$ cat src/rtl/comparator_pkg.sv
// comparator_pkg: shared types for the comparator family.
//   rel_e     - relation code produced by a compare (NONE/GT/LT/EQ)
//   state_e   - run-tracking FSM state of comparator_stream
//   STATS_W   - width of the optional per-relation sample counters
//   rel_to_state - maps a relation onto the run state that tracks it
package comparator_pkg;

    typedef enum logic [1:0] {
        REL_NONE = 2'd0,
        REL_GT   = 2'd1,
        REL_LT   = 2'd2,
        REL_EQ   = 2'd3
    } rel_e;

    typedef enum logic [1:0] {
        IDLE   = 2'd0,
        RUN_GT = 2'd1,
        RUN_LT = 2'd2,
        RUN_EQ = 2'd3
    } state_e;

    localparam int STATS_W = 16;

    function automatic state_e rel_to_state(input rel_e r);
        state_e s;
        case (r)
            REL_GT:  s = RUN_GT;
            REL_LT:  s = RUN_LT;
            REL_EQ:  s = RUN_EQ;
            default: s = IDLE;
        endcase
        return s;
    endfunction

endpackage

$ cat src/rtl/comparator_core.sv
// comparator_core: combinational magnitude compare, unsigned or two's complement.
// Ports:
//   i_a, i_b     in  WIDTH  operands
//   i_is_signed  in  1      1 = two's-complement compare
//   o_gt/o_lt/o_eq out 1    one-hot relation of A versus B
module comparator_core #(
    parameter int WIDTH = 4
) (
    input  logic [WIDTH-1:0] i_a,
    input  logic [WIDTH-1:0] i_b,
    input  logic             i_is_signed,
    output logic             o_gt,
    output logic             o_lt,
    output logic             o_eq
);

    // Flipping the sign bit maps two's-complement order onto unsigned order,
    // so one unsigned comparator serves both modes.
    logic [WIDTH-1:0] w_a_adj;
    logic [WIDTH-1:0] w_b_adj;

    assign w_a_adj = {i_a[WIDTH-1] ^ i_is_signed, i_a[WIDTH-2:0]};
    assign w_b_adj = {i_b[WIDTH-1] ^ i_is_signed, i_b[WIDTH-2:0]};

    assign o_gt = (w_a_adj >  w_b_adj);
    assign o_lt = (w_a_adj <  w_b_adj);
    assign o_eq = (w_a_adj == w_b_adj);

endmodule

$ cat src/rtl/comparator_stream.sv
// comparator_stream: streaming comparator with relation-persistence tracking.
// Accepts (a, b, is_signed) over valid/ready, registers the one-hot relation
// one cycle later, and flags when PERSIST consecutive accepted samples share
// the same relation.
// Ports:
//   clk, rst                    clock, synchronous active-high reset
//   in_valid/in_ready           input handshake
//   a, b, is_signed             operand pair and compare mode
//   out_valid/out_ready         output handshake
//   a_gt_b/a_lt_b/a_eq_b        registered one-hot relation
//   gt/lt/eq_persist            run of >= PERSIST beats of that relation
// Optional (macro COMPARATOR_STREAM_STATS_EN):
//   clr_stats                   zero the sample counters
//   gt_count/lt_count/eq_count  saturating per-relation sample counts
module comparator_stream
    import comparator_pkg::*;
#(
    parameter int WIDTH   = 4,
    parameter int PERSIST = 3,
    parameter int RUN_W   = $clog2(PERSIST + 1)
) (
    input  logic             clk,
    input  logic             rst,
    input  logic             in_valid,
    output logic             in_ready,
    input  logic [WIDTH-1:0] a,
    input  logic [WIDTH-1:0] b,
    input  logic             is_signed,
    output logic             out_valid,
    input  logic             out_ready,
    output logic             a_gt_b,
    output logic             a_lt_b,
    output logic             a_eq_b,
    output logic             gt_persist,
    output logic             lt_persist,
    output logic             eq_persist
`ifdef COMPARATOR_STREAM_STATS_EN
    ,
    input  logic               clr_stats,
    output logic [STATS_W-1:0] gt_count,
    output logic [STATS_W-1:0] lt_count,
    output logic [STATS_W-1:0] eq_count
`endif
);

    localparam logic [RUN_W-1:0] PERSIST_C = RUN_W'(PERSIST);

    logic       w_accept;
    logic       w_gt, w_lt, w_eq;
    rel_e       w_rel;

    state_e     r_state;
    state_e     w_state_nxt;
    logic [RUN_W-1:0] r_run;
    logic [RUN_W-1:0] w_run_nxt;

    logic       r_out_valid;
    logic [2:0] r_flags;     // {gt, lt, eq}
    logic [2:0] r_persist;   // {gt, lt, eq}
    logic [2:0] w_persist_nxt;

    comparator_core #(.WIDTH(WIDTH)) u_core (
        .i_a         (a),
        .i_b         (b),
        .i_is_signed (is_signed),
        .o_gt        (w_gt),
        .o_lt        (w_lt),
        .o_eq        (w_eq)
    );

    always_comb begin
        w_rel = REL_NONE;
        if (w_gt)      w_rel = REL_GT;
        else if (w_lt) w_rel = REL_LT;
        else if (w_eq) w_rel = REL_EQ;
    end

    // A held beat blocks intake; a consumed beat frees the slot in the same cycle.
    assign in_ready = !r_out_valid | out_ready;
    assign w_accept = in_valid & in_ready;

    // FSM: state register
    always_ff @(posedge clk) begin
        if (rst) begin
            r_state <= IDLE;
            r_run   <= '0;
        end else begin
            r_state <= w_state_nxt;
            r_run   <= w_run_nxt;
        end
    end

    // FSM: next state and run counter; idle cycles leave the run untouched.
    always_comb begin
        w_state_nxt = r_state;
        w_run_nxt   = r_run;
        if (w_accept) begin
            w_state_nxt = rel_to_state(w_rel);
            if (r_state == w_state_nxt)
                w_run_nxt = (r_run == PERSIST_C) ? r_run : r_run + RUN_W'(1);
            else
                w_run_nxt = RUN_W'(1);
        end
    end

    // FSM: outputs -- persistence of the relation being accepted this cycle.
    always_comb begin
        w_persist_nxt = 3'b000;
        if (w_run_nxt == PERSIST_C)
            w_persist_nxt = {w_gt, w_lt, w_eq};
    end

    always_ff @(posedge clk) begin
        if (rst) begin
            r_out_valid <= 1'b0;
            r_flags     <= 3'b000;
            r_persist   <= 3'b000;
        end else if (w_accept) begin
            r_out_valid <= 1'b1;
            r_flags     <= {w_gt, w_lt, w_eq};
            r_persist   <= w_persist_nxt;
        end else if (out_ready) begin
            r_out_valid <= 1'b0;
        end
    end

    assign out_valid  = r_out_valid;
    assign a_gt_b     = r_flags[2];
    assign a_lt_b     = r_flags[1];
    assign a_eq_b     = r_flags[0];
    assign gt_persist = r_persist[2];
    assign lt_persist = r_persist[1];
    assign eq_persist = r_persist[0];

`ifdef COMPARATOR_STREAM_STATS_EN
    localparam logic [STATS_W-1:0] CNT_MAX = '1;

    logic [STATS_W-1:0] r_gt_cnt, r_lt_cnt, r_eq_cnt;

    // Clear wins over a same-cycle increment.
    always_ff @(posedge clk) begin
        if (rst || clr_stats) begin
            r_gt_cnt <= '0;
            r_lt_cnt <= '0;
            r_eq_cnt <= '0;
        end else if (w_accept) begin
            if (w_gt && r_gt_cnt != CNT_MAX) r_gt_cnt <= r_gt_cnt + STATS_W'(1);
            if (w_lt && r_lt_cnt != CNT_MAX) r_lt_cnt <= r_lt_cnt + STATS_W'(1);
            if (w_eq && r_eq_cnt != CNT_MAX) r_eq_cnt <= r_eq_cnt + STATS_W'(1);
        end
    end

    assign gt_count = r_gt_cnt;
    assign lt_count = r_lt_cnt;
    assign eq_count = r_eq_cnt;
`endif

endmodule
$ cat config.mk
export PLATFORM = ihp-sg13g2
export DESIGN_NAME = comparator_stream
export DESIGN_NICKNAME = d
export VERILOG_FILES = /design/src/rtl/comparator_pkg.sv /design/src/rtl/comparator_core.sv /design/src/rtl/comparator_stream.sv
export SDC_FILE = /design/constraint.sdc
export NUM_CORES = 1
export LEC_CHECK = 0
export ABC_AREA = 1
export BUFFER_PORTS_ARGS = -buffer_cell sg13g2_buf_4
export CELL_PAD_IN_SITES_DETAIL_PLACEMENT = 2
export CELL_PAD_IN_SITES_GLOBAL_PLACEMENT = 2
export CORE_MARGIN = 20
export CORE_UTILIZATION = 25
export CTS_BUF_LIST = sg13g2_buf_8
export DETAILED_ROUTE_END_ITERATION = 6
export PLACE_DENSITY_LB_ADDON = 0.1
export REMOVE_ABC_BUFFERS = 1
export SLEW_MARGIN = 20
export SYNTH_ARGS = -nofsm -noshare
export SYNTH_HDL_FRONTEND = slang
export SYNTH_SLANG_ARGS = --single-unit
$ cat constraint.sdc
create_clock -name clk -period 2.6 [get_ports clk]
set_input_delay 0.26 -clock clk [delete_from_list [all_inputs] [get_ports clk]]
set_output_delay 0.26 -clock clk [all_outputs]
set_load 0.005 [all_outputs]
[Yosys cells after proc, flatten, opt, wreduce, memory -nomap -nowiden]
Index checks and enable logic that the tools add are counted.
Word-level totals
  bits in registers: 11
  bits in latches: 0
  memory bits (writable): 0
  ROM bits: 0
  memories kept: 0
Cells by class
  add/sub/neg operators: 1
  multipliers: 0
  divide/modulo/power cells: 0
  order comparisons: 2
  equality and inequality tests: 7
  shift operators: 0
  muxes and demuxes: 11
  bitwise logic cells: 4
  reductions and logical operators: 2
Operators with widths (count)
  2-bit 2-to-1 mux: 7
  2-bit equality test, second input constant: 4
  2-bit case mux with 3 select lines: 1
  4-bit equality test: 1
  4-bit > comparator: 1
  4-bit less-than comparator: 1
  3-bit 2-to-1 mux: 1
  2-bit by 1-bit adder with 2-bit output, second input constant: 1
  2-bit by 1-bit equality test with 1-bit output, second input constant: 1
  2-bit equality test: 1
  1-bit 2-to-1 mux: 2
  2-bit nonzero test: 1
  1-bit XOR: 2
  1-bit AND: 1
  1-bit zero test: 1
  1-bit OR: 1

[Logic depth before layout (Yosys ltp)]
  word-level depth: 13
  mapped depth: 13

[Modules after synthesis]
Synthesis repeated with hierarchy kept, for this count alone.
Unflattened totals
  cells, all modules: 93
  area, all modules: 1266.5 um2
Modules (own cells, without submodules)
  comparator_stream: instances 1, cells an instance 67, area each 1025.1 um2, seq. area each 538.9 um2
  comparator_core: instances 1, cells an instance 26, area each 241.3 um2, seq. area each 0.0 um2

[Least setup slack after synthesis]
Ideal clock, no wire load.
  kind: input to register
  start: input b[3]
  end: register r_persist[0]
  library setup time: 0.123 ns
  data arrival time: 0.979 ns
  path slack: 1.499 ns
  stages on the path: 9
  buffers on the path: 0
  cells stage by stage: xor2_1 > nor2_1 > nor2_2 > nand2_2 > xnor2_1 > nand3_1 > a21oi_2 > nand3_1 > a21oi_1
Between the ends
  longest elaborated chain between the ends: 13
  elaborated cells on any way between the ends: 17
  those cells by class: order compare (2); eq/ne (6); mux (8); bitwise (1)
Ends and longest elaborated chain
  from (decl): RTL line comparator_stream.sv:27  | input logic [WIDTH-1:0] b,
  1-bit XOR (*): RTL line comparator_core.sv:23  | assign w_b_adj = {i_b[WIDTH-1] ^ i_is_signed, i_b[WIDTH-2:0]};
  branches (longest 11 deep; another with 4-bit less-than comparator)
  3-bit 2-to-1 mux (*): RTL line comparator_stream.sv:109  | if (w_run_nxt == PERSIST_C)
  to (signal assigned): RTL line comparator_stream.sv:121  | r_persist <= w_persist_nxt;
  to (decl): RTL line comparator_stream.sv:59  | logic [2:0] r_persist;
Mark *: on every way between the ends. The select of a mux whose other input is x is not followed.
A chain may end at the register's enable or synchronous reset.

[Worst setup path after layout]
  start: input a[3]
  end: register r_persist[2]
Between the ends
  longest elaborated chain between the ends: 13
  elaborated cells on any way between the ends: 17
  those cells by class: order compare (2); eq/ne (6); mux (8); bitwise (1)
Ends and longest elaborated chain
  from (decl): RTL line comparator_stream.sv:26  | input logic [WIDTH-1:0] a,
  1-bit XOR (*): RTL line comparator_core.sv:22  | assign w_a_adj = {i_a[WIDTH-1] ^ i_is_signed, i_a[WIDTH-2:0]};
  branches (longest 11 deep; another with 4-bit less-than comparator)
  3-bit 2-to-1 mux (*): RTL line comparator_stream.sv:109
Marked as above.

==> impl_results.rst <==
.. list-table::
   :header-rows: 1

   * - Metric
     - Value
   * - Outcome
     - finished clean
   * - Fmax achieved
     - 830 MHz
   * - Die footprint
     - 11700 µm²
   * - RD Place Congestion
     - approximately 0.47
   * - Syn-to-layout area delta
     - 37.9%
   * - Proportion of synthesized area in mux cells
     - 0
   * - Post-synthesis cell type count
     - 20
   * - Hold Buf Count CTS
     - 0
   * - Most used standard cell by instance count after synthesis
     - sg13g2_nand2_1
   * - Yosys warns
     - 1
   * - Largest cells by area after synthesis
     - sg13g2_dfrbpq_1 47%, sg13g2_nand2_1 8.2%, sg13g2_a21oi_1 6.3%
   * - Least-Margin Pin Slew
     - 0.198 ns
   * - Combinational family with the most area after synthesis
     - simple AND/OR/NAND/NOR gates
   * - LEAKAGE
     - 175 nW
   * - Power density over cell area
     - roughly 270 nW/µm²
   * - Antenna fix cells
     - 0
   * - Clock Sink Count
     - 11
   * - Detailed-route wire length per cell
     - about 21 µm
   * - Worst-case clock skew
     - ~0.0013 ns
   * - Clk Tree Root Cell
     - sg13g2_buf_8
   * - Data required, critical path
     - 2.60 ns
   * - Synthesis-stage register bit count
     - 11
   * - Gr usage total
     - 0.0317
   * - Via count of the first global-routing pass
     - 660
   * - Total wirelength of the detailed-routed design
     - ~2400 µm
   * - Top cell by count, worst path
     - sg13g2_nand3_1
   * - Kind of start point of the critical path
     - input pin
   * - Final Total Pwr
     - 0.000439 W
   * - Number of CTS-inserted buffers
     - 3
   * - Number of port buffers
     - 20
   * - Detailed-route via count
     - 550
   * - Cell with the largest stage delay on the worst path
     - sg13g2_xor2_1
   * - Netlist Area Pre-Place
     - 1160 µm²
   * - Number of ports placed on the die boundary
     - 21
   * - VDD IR max
     - 2050 µV
   * - Syn Inst Count
     - 80
   * - Overflow after GRT
     - 0
   * - Multi-input gate area
     - 561 µm²
   * - Later-pin clock latency in the skew report
     - 0.13 ns
   * - Setup TNS
     - 0 ns
   * - Most used DFF post-synth
     - sg13g2_dfrbpq_1
   * - Sequence of cells on the critical path
     - buf_4 > xor2_1 > nor2_1 > nor2_2 > nand2_2 > xnor2_1 > nand3_1 > a21oi_2 > nand3_1 > a21oi_1
   * - Setup repair after global routing missed its margin
     - no
   * - CP peak stage delay
     - 0.14 ns
   * - Area share of the leading cell type in the synthesized netlist
     - 0.466
   * - Syn_area_per_cell
     - 14.5 µm²
   * - Endpoint kind of the worst setup timing path
     - flip-flop
   * - # setup viols final
     - 0
   * - Setup repair bufs after CTS
     - 0
   * - Largest area contributor in the netlist
     - sg13g2_dfrbpq_1
   * - TritonCTS clock tree
     - done
   * - Number of tap cells inserted
     - 0
   * - Max-Slew Margin vs Limit
     - 0.921
   * - Compound-gate portion of the synthesized area
     - 0.0909
   * - Drt initial violations
     - 23
   * - MaxCap Viol Count
     - 0
   * - Final period demand of the worst path
     - ~1.2 ns
   * - Number of design rule violations left after detail routing
     - 0
   * - Proportion of synthesized chip area in sequential cells
     - 0.466
   * - Buf/Inv on CP
     - 1
   * - Post-detailed-placement half-perimeter wirelength
     - 2140 µm
   * - Maximum number of pins on one net before global-route repair
     - 9
   * - Xor and xnor area share after synthesis
     - 0.0752
   * - Routed via count divided by cell count
     - 4.82
   * - Family of cells with the greatest summed delay on the critical path
     - simple AND/OR/NAND/NOR gates
   * - Hold path cells
     - 2
   * - Worst reg-to-reg path cell count
     - 8
   * - Pins over their fanout limit
     - 0
   * - Worst Path Class, Setup
     - input pin to flip-flop
   * - Number of endpoints with negative hold slack in the final report
     - 0
   * - Global-route wire length before repair
     - ~4200 µm
   * - Antenna-violating nets left
     - 0
   * - Iteration count of the initial detailed-routing pass
     - 4
   * - Worst min-delay path class
     - input pin to flip-flop
   * - Area used by sequential logic in the layout
     - 539 µm²
   * - Share of post-route cells with drive strength above 1
     - 0.272
   * - Antenna violations before repair
     - 0
   * - Crit. path cell count
     - 10
   * - Final period utilization
     - 0.463
   * - Filler cell count in the final layout
     - 321
   * - Critical path data arrival time
     - 1.21 ns
   * - Clock buffer depth
     - 2
   * - Initial cell density of the core
     - 0.266
   * - Total number of H-tree levels
     - 1
   * - Std cell rows
     - 17
   * - Max-slew violations
     - 0
   * - Worst-path clk slew
     - about 0.030 ns
   * - Most used standard cells in the synthesized netlist
     - 13 x sg13g2_nand2_1, 11 x sg13g2_dfrbpq_1, 8 x sg13g2_a21oi_1, 8 x sg13g2_inv_1, 7 x sg13g2_nor2_1
   * - Post_cts resized
     - 0
   * - Standard cell core area
     - 4350 µm²
   * - Die height
     - 108 µm
   * - Number of nets at the end of the flow
     - 128
   * - Die width
     - around 110 µm
   * - Area share of and/or/nand/nor cells after synthesis
     - 0.318
   * - Maximum fanout count along the critical path
     - 5
   * - Final hold slack
     - between 0.2 and 0.3 ns
==> logic make-up (layout without fill, tap and decap cells) <==
kind of cell / count (synthesis) / in the layout
other: 1 / 11
xor gates and xnor gates: 6 / 6
buffers and inverters: 9 / 33
DFF: 11 / 11
and+or+nand+nor: 42 / 42
AOI/OAI and AO/OA: 11 / 11
==> registers in the layout, indices dropped and copies added (netlist names) <==
name,flops
r_state,2
out_valid,1
r_flags,3
r_persist,3
r_run,2
==> through the flow <==
step / setup slack (ns) / area [µm²] / utilization / std cells
2_1_floorplan: 1.43 / 1220 / - / 89
3_3_place_gp: 1.25 / 1520 / 0.350 / 110
3_5_place_dp: 1.26 / 1520 / 0.350 / 110
4_1_cts: 1.38 / 1600 / 0.367 / 114
5_1_grt: 1.25 / 1600 / 0.367 / 114
6_report: 1.40 / 1600 / 0.367 / 114
==> per-layer routing <==
layer	vias up	part of all wire	routed length, µm	track usage
Metal1	320	-	-	-
Metal2	230	0.61	1490	0.0826
Metal3	0	0.39	956	0.0486
Metal4	0	0	0	0
Metal5	-	0	0	0
==> path summary, 6_finish.rpt <==
check / start / to / slack [ns]
worst max-delay path: a[3] / r_persist[2] / 1.40
worst min-delay path: rst / r_flags[2] / 0.29
worst max register to register: out_valid / r_persist[2] / 1.47
worst min register to register: r_persist[0] / r_persist[0] / 0.30
==> cells in the final DEF (no fill, tap or decap) <==
cell type and n:
sg13g2_nor2_1 7, sg13g2_tiehi 11, sg13g2_and2_1 2, sg13g2_o21ai_1 2
sg13g2_nand3_1 6, sg13g2_nor2b_2 1, sg13g2_nor2b_1 1, sg13g2_nand3b_1 1
sg13g2_nor3_2 1, sg13g2_buf_4 20, sg13g2_buf_8 3, sg13g2_a21oi_1 8
sg13g2_nor2_2 2, sg13g2_a21oi_2 1, sg13g2_nand2b_1 5, sg13g2_nand2_2 3
sg13g2_inv_1 9, sg13g2_xnor2_1 2, sg13g2_xor2_1 4, sg13g2_dfrbpq_1 11
sg13g2_buf_1 1, sg13g2_nand2_1 13
==> where the power goes <==
| part | internal [W] | switching, W |
|---|---|---|
| clock | 0.0000862 | 0.0000437 |
| sequential | 0.000241 | 0.00000390 |
| combinational | 0.0000310 | 0.0000327 |
==> area by class of cell <==
class	count	share of cell area
Tie cell	11	0.0500
Multi-Input combinational cell	59	0.351
Clock buffer	3	0.0443
Clock inverter	1	0.00341
Timing Repair Buffer	21	0.186
Sequential cell	11	0.338
Inverter	8	0.0273
Note: power is estimated with default switching activity, not from simulation.
